===== src/rtl/lfsr_word_arbiter.sv =====
// lfsr_word_arbiter: shares one serial LFSR among N_REQ requesters.
// A grant is served by WORD_W advance cycles that collect one bit each. The collected
// word is returned with a one-cycle gnt pulse. Reseeds are queued and run only between words.
// Optional feature macro: LFSR_LOCKUP_RECOVER_EN (reseeds automatically on an all-zero LFSR state).
module lfsr_word_arbiter #(
  parameter int unsigned        N_REQ        = 4,
  parameter int unsigned        WORD_W       = 8,
  parameter int unsigned        STATE_W      = 5,
  parameter logic [STATE_W-1:0] SEED_DEFAULT = STATE_W'(1)
) (
  input  logic               clk,
  input  logic               rst,
  input  logic [N_REQ-1:0]   req,
  output logic [N_REQ-1:0]   gnt,
  output logic [WORD_W-1:0]  word,
  input  logic               reseed_req,
  input  logic [STATE_W-1:0] seed_in,
  output logic               busy,
  output logic               lfsr_advance,
  output logic               lfsr_reinit,
  output logic [STATE_W-1:0] lfsr_seed,
  input  logic               lfsr_out,
  input  logic [STATE_W-1:0] lfsr_state
);

  localparam int unsigned IDX_W = (N_REQ > 1) ? $clog2(N_REQ) : 1;
  localparam int unsigned CNT_W = (WORD_W > 1) ? $clog2(WORD_W) : 1;

  typedef enum logic [1:0] {
    IDLE   = 2'd0,
    RESEED = 2'd1,
    GEN    = 2'd2,
    DONE   = 2'd3
  } state_t;

  state_t             state, state_nxt;
  logic [IDX_W-1:0]   owner, owner_nxt;
  logic [IDX_W-1:0]   rr, rr_nxt;
  logic [CNT_W-1:0]   cnt, cnt_nxt;
  logic [STATE_W-1:0] seed_hold, seed_hold_nxt;
  logic               reseed_pend, reseed_pend_nxt;
  logic [STATE_W-1:0] seed_nxt;
  logic [WORD_W-1:0]  word_nxt;
  logic [N_REQ-1:0]   gnt_nxt;
  logic               busy_nxt, advance_nxt, reinit_nxt;
  logic [IDX_W-1:0]   pick;
  logic               found;

`ifdef LFSR_LOCKUP_RECOVER_EN
  logic lockup_seen, lockup_seen_nxt;
  logic unused_lockup;
  assign unused_lockup = lockup_seen;
`else
  logic unused_state;
  assign unused_state = ^lfsr_state;
`endif

  // Round-robin search: first asserted request at or after the rr pointer
  always_comb begin
    pick  = rr;
    found = 1'b0;
    for (int unsigned i = 0; i < N_REQ; i++) begin
      if (!found && req[(32'(rr) + i) % N_REQ]) begin
        found = 1'b1;
        pick  = IDX_W'((32'(rr) + i) % N_REQ);
      end
    end
  end

  // Next-state, datapath and registered-output next values
  always_comb begin
    state_nxt       = state;
    owner_nxt       = owner;
    rr_nxt          = rr;
    cnt_nxt         = cnt;
    seed_hold_nxt   = seed_hold;
    reseed_pend_nxt = reseed_pend;
    seed_nxt        = lfsr_seed;
    word_nxt        = word;
`ifdef LFSR_LOCKUP_RECOVER_EN
    lockup_seen_nxt = lockup_seen;
`endif
    case (state)
      IDLE: begin
        if (reseed_pend) begin
          state_nxt       = RESEED;
          seed_nxt        = seed_hold;
          reseed_pend_nxt = 1'b0;
        end
`ifdef LFSR_LOCKUP_RECOVER_EN
        else if (lfsr_state == '0) begin
          // Stuck LFSR: reload whatever seed is already presented
          state_nxt       = RESEED;
          lockup_seen_nxt = 1'b1;
        end
`endif
        else if (found) begin
          state_nxt = GEN;
          owner_nxt = pick;
          cnt_nxt   = '0;
        end
      end
      RESEED: state_nxt = IDLE;
      GEN: begin
        word_nxt[cnt] = lfsr_out;
        if (cnt == CNT_W'(WORD_W - 1)) begin
          state_nxt = DONE;
          cnt_nxt   = '0;
        end else begin
          cnt_nxt = cnt + CNT_W'(1);
        end
      end
      DONE: begin
        state_nxt = IDLE;
        rr_nxt    = (32'(owner) == N_REQ - 1) ? '0 : owner + IDX_W'(1);
      end
      default: state_nxt = IDLE;
    endcase
    // A new reseed request always pends, overwriting any earlier one
    if (reseed_req) begin
      reseed_pend_nxt = 1'b1;
      seed_hold_nxt   = seed_in;
    end
    gnt_nxt     = (state_nxt == DONE) ? (N_REQ'(1) << owner_nxt) : '0;
    busy_nxt    = (state_nxt != IDLE);
    advance_nxt = (state_nxt == GEN);
    reinit_nxt  = (state_nxt == RESEED);
  end

  // State register
  always_ff @(posedge clk) begin
    if (rst) state <= IDLE;
    else     state <= state_nxt;
  end

  // Datapath and registered outputs
  always_ff @(posedge clk) begin
    if (rst) begin
      owner        <= '0;
      rr           <= '0;
      cnt          <= '0;
      seed_hold    <= SEED_DEFAULT;
      reseed_pend  <= 1'b0;
      lfsr_seed    <= SEED_DEFAULT;
      word         <= '0;
      gnt          <= '0;
      busy         <= 1'b0;
      lfsr_advance <= 1'b0;
      lfsr_reinit  <= 1'b0;
`ifdef LFSR_LOCKUP_RECOVER_EN
      lockup_seen  <= 1'b0;
`endif
    end else begin
      owner        <= owner_nxt;
      rr           <= rr_nxt;
      cnt          <= cnt_nxt;
      seed_hold    <= seed_hold_nxt;
      reseed_pend  <= reseed_pend_nxt;
      lfsr_seed    <= seed_nxt;
      word         <= word_nxt;
      gnt          <= gnt_nxt;
      busy         <= busy_nxt;
      lfsr_advance <= advance_nxt;
      lfsr_reinit  <= reinit_nxt;
`ifdef LFSR_LOCKUP_RECOVER_EN
      lockup_seen  <= lockup_seen_nxt;
`endif
    end
  end

endmodule


===== config.mk =====
export PLATFORM = ihp-sg13g2
export DESIGN_NAME = lfsr_word_arbiter
export DESIGN_NICKNAME = d
export VERILOG_FILES = /design/src/rtl/lfsr_word_arbiter.sv
export SDC_FILE = /design/constraint.sdc
export NUM_CORES = 1
export LEC_CHECK = 0
export ABC_AREA = 1
export BUFFER_PORTS_ARGS = -buffer_cell sg13g2_buf_2
export CELL_PAD_IN_SITES_DETAIL_PLACEMENT = 0
export CELL_PAD_IN_SITES_GLOBAL_PLACEMENT = 1
export CORE_MARGIN = 18
export CORE_UTILIZATION = 47
export CTS_BUF_LIST = sg13g2_buf_4
export CTS_CLUSTER_SIZE = 4
export DETAILED_ROUTE_END_ITERATION = 6
export PLACE_DENSITY = 0.87
export SLEW_MARGIN = 20
export SYNTH_ARGS = -nofsm -noshare
export SYNTH_HDL_FRONTEND = slang
export SYNTH_SLANG_ARGS = --single-unit

===== constraint.sdc =====
create_clock -name clk -period 2.1 [get_ports clk]
set_input_delay 0.105 -clock clk [delete_from_list [all_inputs] [get_ports clk]]
set_output_delay 0.105 -clock clk [all_outputs]
set_load 0.01 [all_outputs]

# Word level (Yosys, flattened, before mapping)
# Index checks and enable logic that the tools add are counted.
# classes
addsub	5
n_lt_le_gt_ge	6
eq_ne	10
n_shift	1
muxes	32
bitwise_logic	1
n_reduce_logical	15
# op_table
cell	n
2-bit 2-to-1 mux	10
2-bit by 3-bit < comparator with 1-bit output (second input constant)	4
1-bit 2-to-1 mux	11
2-bit equality test (second input constant)	5
3-bit 2-to-1 mux	3
1-bit binary-select mux with 2-bit select	4
8-bit bitwise mux	1
2-bit one-hot mux with 3 select lines	1
3-bit one-hot mux with 2 select lines	1
2-bit nonzero test	3
2-bit by 1-bit adder with 2-bit output (second input constant)	2
2-bit adder (second input constant)	2
2-bit by 1-bit equality test with 1-bit output (second input constant)	2
1-bit logical AND	4
3-bit by 4-bit < comparator with 1-bit output (second input constant)	1
2-bit inequality test (second input constant)	2
2-bit OR reduction	2
1-bit by 2-bit << shifter with 4-bit output (first input constant)	1
3-bit by 1-bit adder with 3-bit output (second input constant)	1
1-bit demux with 3-bit select	1
3-bit equality test (second input constant)	1
3-bit by 1-bit greater-or-equal comparator with 1-bit output (second input constant)	1
1-bit logical NOT	3
3-bit AND reduction	1
3 further kinds	3
# totals
reg_bits	35
in_bits	18

# Longest topological paths before layout
# Gate-level depths: netlist of run 1.
# logic_depth
depth_word	18
mapped_depth	15
mapped_depth_nobuf	14

# Least setup slack after synthesis of run 1
# No wires, ideal clock.
# synth_timing
path_type	reg2reg
from	register rr[0]
to	register gnt[3]
t_arrival_ns	1.016
required_ns	1.981
setup_slack_ns	0.965
stages_incl_launch_ff	14
n_path_buf	1
path_cell_list	dfrbpq_1 > buf_8 > xor2_1 > nand2_1 > nand2_2 > nor2_2 > nand2_1 > nor2_1 > nor3_2 > inv_1 > nand2_1 > nand2_2 > inv_1 > nor2b_2
# synth_via
elab_chain_len	18
# synth_rtl
item	line_no	text
from (decl)	38	logic [IDX_W-1:0] rr, rr_nxt;
from (signal assigned)	155	rr <= rr_nxt;
parallel branches: the longest is 18 deep, another holds 2-bit by 1-bit adder with 2-bit output	--	
to (signal assigned)	161	gnt <= gnt_nxt;
to (decl)	14	output logic [N_REQ-1:0] gnt,
# Parallel ways; which one is timed is not known. The select of a mux whose other input is x is not followed.
# A chain may end at the register's enable or synchronous reset.

# Worst setup path after layout of run 1
# layout_timing
from	register rr[1]
to	register gnt[2]
# Same word-level chain as after synthesis.

==> results of run 1 <==
## flip-flops by register name, summed over array words and instances (netlist names)
name	count
word	8
lfsr_seed	5
seed_hold	5
gnt	4
cnt	3
owner	2
rr	2
state	2
busy	1
lfsr_advance	1
lfsr_reinit	1
reseed_pend	1
## final cells by class
type	instances	area [um^2]	area share (%)
repair buffers	39	341	9.03
inverters	23	138	3.65
multi-input cells	132	1170	31.0
clock buffers	9	131	3.46
tie cells	35	254	6.72
flip-flops and latches	35	1710	45.4
clock inverters	5	27.2	0.720
## logic make-up (layout without fill, tap and decap cells)
group           Yosys count  in the layout
compound gates           50             50
xor+xnor                  3              3
buf+inv                  27             76
flops                    35             35
other cells               1             35
simple gates             79             79
## synthesized netlist by cell type (all sizes together)
| cell | instances |
|---|---|
| nand2 | 38 |
| dfrbpq | 35 |
| a21oi | 27 |
| inv | 23 |
| o21ai | 21 |
| nor2 | 16 |
| nand3 | 10 |
| nor3 | 10 |
| buf | 4 |
| nor2b | 3 |
| a21o | 2 |
| xnor2 | 2 |
| nand3b | 1 |
| nand4 | 1 |
| tiehi | 1 |
| xor2 | 1 |
## per-layer routing
| metal | share of wire (%) | vias to the layer above | track usage, % |
|---|---|---|---|
| Metal1 | - | 800 | - |
| Metal3 | 42 | 12 | 7.98 |
| Metal2 | 57 | 532 | 14.0 |
| Metal4 | 0.69 | 0 | 0 |
| Metal5 | 0 | - | 0 |
## worst max-delay path, delay by kind of cell (launching register included)
kind / cells / cell delay [ns]
and+or+nand+nor: 10 / 0.78
buffers and inverters: 1 / 0.17
xor gates and xnor gates: 1 / 0.17
DFF: 1 / 0.20
## final timing paths
path	from	to	cells after the start
setup / recovery	rr[1]$_SDFFE_PP0P_	gnt[2]$_SDFF_PP0_	12
hold / removal	reseed_req	seed_hold[0]$_SDFFE_PP1P_	2
setup reg to reg	rr[1]$_SDFFE_PP0P_	gnt[2]$_SDFF_PP0_	12
hold reg to reg	seed_hold[4]$_SDFFE_PP0P_	lfsr_seed[4]$_SDFFE_PP0P_	2
## power by group
part | total [mW] | switching [mW] | internal (mW)
combinational | 0.133 | 0.0817 | 0.0516
sequential | 0.955 | 0.0123 | 0.942
clock | 0.317 | 0.153 | 0.164
## through the flow
stage | hold slack, ns | cells | setup slack [ns] | utilization (%) | power [mW]
CTS | 0.0233 | 278 | 0.634 | 59.0 | 1.42
global route | 0.0119 | 278 | 0.496 | 59.0 | 1.47
floorplan | 0.179 | 229 | 0.965 | - | 1.06
detailed placement | 0.257 | 264 | 0.648 | 56.5 | 1.10
finish | 0.0319 | 278 | 0.650 | 59.0 | 1.40
global placement | 0.259 | 264 | 0.685 | 56.5 | 1.10
==> results.json, run 1 <==
{
  "cts-hold-fix-buffers": 0,
  "die-area_um2": 13700,
  "synth_warnings": 1,
  "period_share_pct": 69.1,
  "rows": 21,
  "num_vias": 1344,
  "synth_compound_area_share_pct": 14.9,
  "hold_viol": 0,
  "syn_avg_cell_area_um2": 15.9,
  "die_h_um": 117,
  "period_minus_slack_ns": 1.45,
  "post_cts.repair.setup_buffers": 0,
  "diodes": 0,
  "antenna_left": 0,
  "clk_pin_slew_ns": 0.04,
  "critPathArrivalTime_ns": 1.55,
  "crit_fanout": 7,
  "cts_tree": "done",
  "synth_xor_area_share_pct": 1.41,
  "vias_per_cell": 4.83,
  "die-width_um": 117,
  "final_area_um2": 3780,
  "place.gp.congestion": 0.484,
  "drt_iter0_drc": 66,
  "clock_sinks": 35,
  "worst_pin_slew_ns": 0.244,
  "grtUsageTotal_pct": 5.29,
  "synth_cell_types": 22,
  "post_drt_wl_per_cell_um": 17.2,
  "wl_metal3_mm": 2.00,
  "power_leakage_nw": 175,
  "coreArea_um2": 6400,
  "crit_path_start_kind": "flop",
  "drt-total-wl_mm": 4.79,
  "rsz0062_at_grt": "no",
  "yosys.area.top_type": "dfrbpq_1",
  "post_cts_resized": 0,
  "relSlewSlack_pct": 90.3,
  "io_pins": 38,
  "end_kind": "flop",
  "drive_above_1_share_pct": 19.1,
  "dp_hpwl_mm": 3.80,
  "start_util_pct": 48.3,
  "io_buffer_count": 32,
  "required_ns": 2.20,
  "netlist_area_um2": 3090,
  "tns_ns": 0,
  "skew_ns": 0.00251,
  "critical_path_class": "flop to flop",
  "synth_mux_area_share_pct": 0,
  "clockBufferDepth": 2,
  "power.density_nw_per_um2": 372,
  "status": "complete, no violations",
  "synth_area_leaders": "dfrbpq_1 55%, a21oi_1 7.9%, nand2_1 7.5%, o21ai_1 6.2%, inv_1 3.9%",
  "clk-insertion-delay-late_ns": 0.22,
  "path_cells": "buf_1, xor2_1, nand2_1, nand2_2, nor2_2, nand2_1, nor2_1, nor3_2, nand3_1, nand2_1, nand2_2, nor2b_2",
  "taps": 0,
  "yosysSeqAreaShare_pct": 55.4,
  "setup_viol": 0,
  "max_stage_delay_ns": 0.20,
  "grt_antenna_before_repair": 0,
  "synth_comb_area_leader": "simple AND/OR/NAND/NOR gates",
  "wl_metal2_mm": 2.76,
  "overflow": 0,
  "grt_first_pass_wirelength_mm": 8.15,
  "drc": 0,
  "grt_pass1_vias": 1437,
  "synth-simple-area-share_pct": 21.6,
  "drt-pass1-iter-count": 4,
  "grt_max_degree": 9,
  "fanout_violations": 0,
  "root_buffer": "buf_4",
  "max_freq_mhz": 689,
  "metal4_length_um": 33,
  "placed_cell_area_um2": 3620,
  "mostFrequentLayoutCells": "35 x dfrbpq_1, 35 x tiehi, 32 x nand2_1, 32 x buf_2",
  "synth_cells": 195,
  "synth_top_area_share_pct": 55.4,
  "cap_violations": 0,
  "ys_ff_latch": 35,
  "slew_violations": 0,
  "critical_path.slowest_cell": "dfrbpq_1",
  "r2r_setup_slack_ns": 0.65,
  "ir_worst_vdd_v": 0.00260,
  "cts_buffers": 9,
  "path_common_cell": "nand2_1",
  "htreeDepth": 3,
  "nFillCells": 379,
  "syn_to_final_growth_pct": 22.1,
  "fin_nets": 293,
  "hp-class": "primary input to flop"
}
Power figures use the tool's default switching activity.
==> run 2: changes to the inputs <==
CORE_UTILIZATION = 40   (was 47)
PLACE_DENSITY = 0.78   (was 0.87)
clock period = 1.2 ns   (was 2.1 ns; I/O delays follow)
==> run 2 against run 1 <==
Against the previous run:
- the run now ends with negative setup slack unresolved
- clock power is 77% higher
- combinational power grew 110%
- final area rose by 7.3%
- utilization fell by 5.6 points
- critical path type unchanged
==> results.json, run 2 (synthesis results as in run 1) <==
{
  "io_pins": 38,
  "clockBufferDepth": 2,
  "die_h_um": 124,
  "critical_path_class": "flop to flop",
  "critPathArrivalTime_ns": 1.39,
  "drt-total-wl_mm": 5.13,
  "period_minus_slack_ns": 1.29,
  "antenna_left": 0,
  "ir_worst_vdd_v": 0.00539,
  "mostFrequentLayoutCells": "35 x tiehi, 34 x dfrbpq_1, 33 x buf_2",
  "tns_ns": -0.736,
  "status": "complete, but fails checks",
  "clk-insertion-delay-late_ns": 0.22,
  "num_vias": 1460,
  "setup_viol": 12,
  "grtUsageTotal_pct": 4.99,
  "hp-class": "primary input to flop",
  "fanout_violations": 0,
  "relSlewSlack_pct": 92.6,
  "io_buffer_count": 32,
  "wl_metal2_mm": 2.91,
  "htreeDepth": 3,
  "cap_violations": 0,
  "overflow": 0,
  "crit_path_start_kind": "flop",
  "top_regs": "word (8), lfsr_seed (5), seed_hold (5)",
  "coreArea_um2": 7600,
  "drc": 0,
  "grt_first_pass_wirelength_mm": 8.55,
  "power.density_nw_per_um2": 620,
  "fin_nets": 317,
  "die-width_um": 124,
  "root_buffer": "buf_4",
  "taps": 0,
  "drive_above_1_share_pct": 23.5,
  "cts_tree": "done",
  "holdCritStartpoint": "seed_in[0]",
  "grt_max_degree": 9,
  "syn_to_final_growth_pct": 31.0,
  "required_ns": 1.31,
  "skew_ns": 0.00280,
  "top_register": "word",
  "crit_start": "rr[0]$_SDFFE_PP0P_",
  "post_drt_wl_per_cell_um": 17.0,
  "clk_pin_slew_ns": 0.04,
  "largest_reg_flops": 8,
  "hold_viol": 0,
  "multi_input_area_um2": 1230,
  "drt_iter0_drc": 52,
  "cts_buffers": 9,
  "final_common_cell": "tiehi",
  "worst_slack_ns": -0.0863,
  "period_share_pct": 107,
  "violations": "negative setup slack",
  "rows": 23,
  "start_util_pct": 40.7,
  "dp_hpwl_mm": 3.95,
  "worst_pin_slew_ns": 0.185,
  "slew_violations": 0,
  "power_leakage_nw": 233,
  "max_freq_mhz": 777,
  "nFillCells": 465,
  "hold_ws_ns": 0.0344,
  "crit_fanout": 8,
  "grt_antenna_before_repair": 0,
  "diodes": 0,
  "pre_cts_ws_ns": -0.124,
  "final-seq-area_um2": 1720,
  "metal4_length_um": 20,
  "end_kind": "flop",
  "place.gp.congestion": 0.488,
  "vias_per_cell": 4.83,
  "drt-pass1-iter-count": 4,
  "rsz0062_at_grt": "yes",
  "r2r-start": "rr[0]$_SDFFE_PP0P_",
  "clock_sinks": 35,
  "die-area_um2": 15400,
  "grt_pass1_vias": 1515,
  "wl_metal3_mm": 2.19
}
run 2: power by group:
part | switching [mW] | total [mW] | internal (mW)
Combinational | 0.159 | 0.281 | 0.122
Sequential | 0.0208 | 1.67 | 1.65
Clock | 0.275 | 0.562 | 0.287
Total | 0.455 | 2.51 | 2.06
run 2: worst max-delay path: stages, from the launching register on:
cell	delay [ns]
dfrbpq_1	0.19
buf_8	0.09
xor2_1	0.15
nand2_2	0.07
nand2_2	0.06
nor2_2	0.05
nand2_2	0.04
nor2_2	0.04
nor3_2	0.14
nand3_1	0.16
nand2_1	0.07
nand2_2	0.07
nor2b_2	0.05
run 2: worst paths after layout:
path                                    end  slack (ns)  cells after the start
setup reg to reg          gnt[3]$_SDFF_PP0_       -0.09                     12
hold / removal    seed_hold[0]$_SDFFE_PP1P_        0.03                      3
setup / recovery          gnt[3]$_SDFF_PP0_       -0.09                     12
hold reg to reg   lfsr_seed[4]$_SDFFE_PP0P_        0.29                      2
run 2: through the flow:
stage          util, %  power, mW  cell area [um^2]  cells
2_1_floorplan        -       1.85              3340    229
3_3_place_gp      49.8       1.95              3780    283
3_5_place_dp      49.8       1.95              3780    283
4_1_cts           53.1       2.53              4030    301
5_1_grt           53.4       2.62              4050    302
6_report          53.4       2.51              4050    302
run 2: final cells by class:
| cell class | count | share of cell area (%) |
|---|---|---|
| Clock buffer | 9 | 3.22 |
| Inverter | 23 | 3.40 |
| Sequential cell | 35 | 42.3 |
| Multi-Input combinational cell | 132 | 30.3 |
| Clock inverter | 5 | 0.671 |
| Tie cell | 35 | 6.27 |
| Timing Repair Buffer | 63 | 13.8 |
run 2: repair_timing:
item	4_1_cts	5_1_grt
endpoints found under the hold margin	4	0
endpoints found under the setup margin	12	13
hold buffers	2	0
setup buffers	2	1
pin swaps	5	2
gates resized for setup	12	3
run 2: metal layers:
layer   up-vias  global-route usage (%)  share of wire (%)
Metal5        -                       0                  0
Metal3        5                    7.96                 43
Metal1      851                       -                  -
Metal4        0                       0               0.39
Metal2      604                    12.6                 57
==> run 3: changes to the inputs <==
==> constraint.sdc (replaced) <==
create_clock -name clk -period 1.2 [get_ports clk]
set_input_delay 0 -clock clk [delete_from_list [all_inputs] [get_ports clk]]
set_output_delay 0 -clock clk [all_outputs]
set_load 0.01 [all_outputs]
==> run 3 against run 2 <==
Against the previous run:
- non-clock buffer count down 2
- sequential cell count is the same
- via count increased by 2.3%
- largest cell class unchanged
- utilization is 0.12 points higher
- clock-buffer cell count is the same
- wire length up 4.6%
- first-iteration DRC count decreased by 1.9%
- the run still ends with negative setup slack unresolved
- combinational power about the same
- final area is 0.22% higher
- critical path type unchanged
- fmax fell by 3.2%
==> results.json, run 3 (synthesis results as in run 1) <==
{
  "status": "complete, but fails checks",
  "violations": "negative setup slack",
  "crit_fanout": 8,
  "htreeDepth": 3,
  "drc": 0,
  "clock_sinks": 35,
  "cts_buffers": 9,
  "mostFrequentLayoutCells": "35 x tiehi, 33 x dfrbpq_1, 33 x buf_2",
  "cts_tree": "done",
  "final_area_um2": 4060,
  "max_freq_mhz": 753,
  "grt_antenna_before_repair": 0,
  "max_stage_delay_ns": 0.26,
  "crit_path_start_kind": "flop",
  "die_h_um": 124,
  "rows": 23,
  "fin_nets": 315,
  "root_buffer": "buf_4",
  "hold_viol": 0,
  "pre_cts_ws_ns": -0.203,
  "required_ns": 1.31,
  "cap_violations": 0,
  "tns_ns": -1.10,
  "top_register": "word",
  "clk-insertion-delay-late_ns": 0.23,
  "slew_violations": 0,
  "path_cells": "xor2_1, nand2_2, nand2_2, nor2_2, nand2_2, nor2_2, nor3_2, nand3_1, nand2_1, nand2_2, nor2b_2",
  "critical_path.slowest_cell": "dfrbpq_2",
  "die-area_um2": 15400,
  "final_common_cell": "tiehi",
  "syn_to_final_growth_pct": 31.3,
  "grt_max_degree": 9,
  "hp-class": "primary input to flop",
  "path_common_cell": "nand2_2",
  "period_minus_slack_ns": 1.33,
  "grt_first_pass_wirelength_mm": 8.83,
  "drive_above_1_share_pct": 23.0,
  "worst_pin_slew_ns": 0.193,
  "coreArea_um2": 7600,
  "die-width_um": 124,
  "power_leakage_nw": 235,
  "relSlewSlack_pct": 92.3,
  "fanout_violations": 0,
  "largest_reg_flops": 8,
  "io_buffer_count": 32,
  "grtUsageTotal_pct": 5.13,
  "period_share_pct": 111,
  "place.gp.congestion": 0.489,
  "post_drt_wl_per_cell_um": 17.9,
  "grt_pass1_vias": 1521,
  "critPathArrivalTime_ns": 1.43,
  "power.density_nw_per_um2": 622,
  "overflow": 0,
  "taps": 0,
  "dp_hpwl_mm": 3.98,
  "clk_pin_slew_ns": 0.04,
  "rsz0062_at_grt": "yes",
  "drt_iter0_drc": 51,
  "placed_cell_area_um2": 3710,
  "r2r_setup_slack_ns": -0.13,
  "start_util_pct": 40.7,
  "critical_path_class": "flop to flop",
  "drt-pass1-iter-count": 4,
  "drt-total-wl_mm": 5.36,
  "end_kind": "flop",
  "ir_worst_vdd_v": 0.00349,
  "io_pins": 38,
  "num_vias": 1493,
  "setup_viol": 12,
  "antenna_left": 0,
  "top_regs": "word (8), lfsr_seed (5), seed_hold (5)",
  "diodes": 0,
  "worst_slack_ns": -0.129,
  "clockBufferDepth": 2,
  "skew_ns": 0.00758,
  "vias_per_cell": 4.98
}
[run 3: final cells by class]
type                            instances  area [um^2]
Multi-Input combinational cell        132         1220
Inverter                               23          138
Sequential cell                        35         1720
Clock buffer                            9          131
Tie cell                               35          254
Timing Repair Buffer                   61          573
Clock inverter                          5         27.2
Fill cell                             454         3530
[run 3: repair_timing]
item | in CTS | in global routing
setup endpoints to repair | 12 | 13
pin swaps | 3 | 2
setup buffers | 3 | 0
gates resized for setup | 10 | 4
hold buffers | 7 | 0
endpoints found under the hold margin | 9 | 0
[run 3: per-layer routing]
metal | global-route usage [%] | vias up | routed length (um)
Metal3 | 7.66 | 8 | 2240
Metal2 | 13.6 | 643 | 3100
Metal1 | - | 842 | -
Metal4 | 0 | 0 | 26
Metal5 | 0 | - | 0
[run 3: critical path: cells and delay by family, from the launching register on]
family                    cells  cell delay, ns
xor gates and xnor gates      1            0.17
and+or+nand+nor              10            0.78
DFF                           1            0.26
[run 3: power breakdown]
part	total [mW]	switching [mW]	internal, mW
Clock	0.571	0.284	0.287
Sequential	1.67	0.0241	1.65
Combinational	0.282	0.157	0.125
[run 3: through the flow]
step / power (mW) / std cells / utilization, % / hold slack (ns)
6_report: 2.53 / 300 / 53.5 / 0.0723
3_5_place_dp: 1.94 / 276 / 48.9 / 0.166
5_1_grt: 2.64 / 300 / 53.5 / 0.0783
4_1_cts: 2.54 / 300 / 53.2 / 0.0726
2_1_floorplan: 1.85 / 229 / - / 0.0738
3_3_place_gp: 1.94 / 276 / 48.9 / 0.149
[run 3: worst paths after layout]
check	from	end	cells after the start
max	rr[0]$_SDFFE_PP0P_	gnt[2]$_SDFF_PP0_	11
min	lfsr_out	word[5]$_SDFFE_PP0P_	3
max reg2reg	rr[0]$_SDFFE_PP0P_	gnt[2]$_SDFF_PP0_	11
min reg2reg	seed_hold[1]$_SDFFE_PP0P_	lfsr_seed[1]$_SDFFE_PP0P_	2
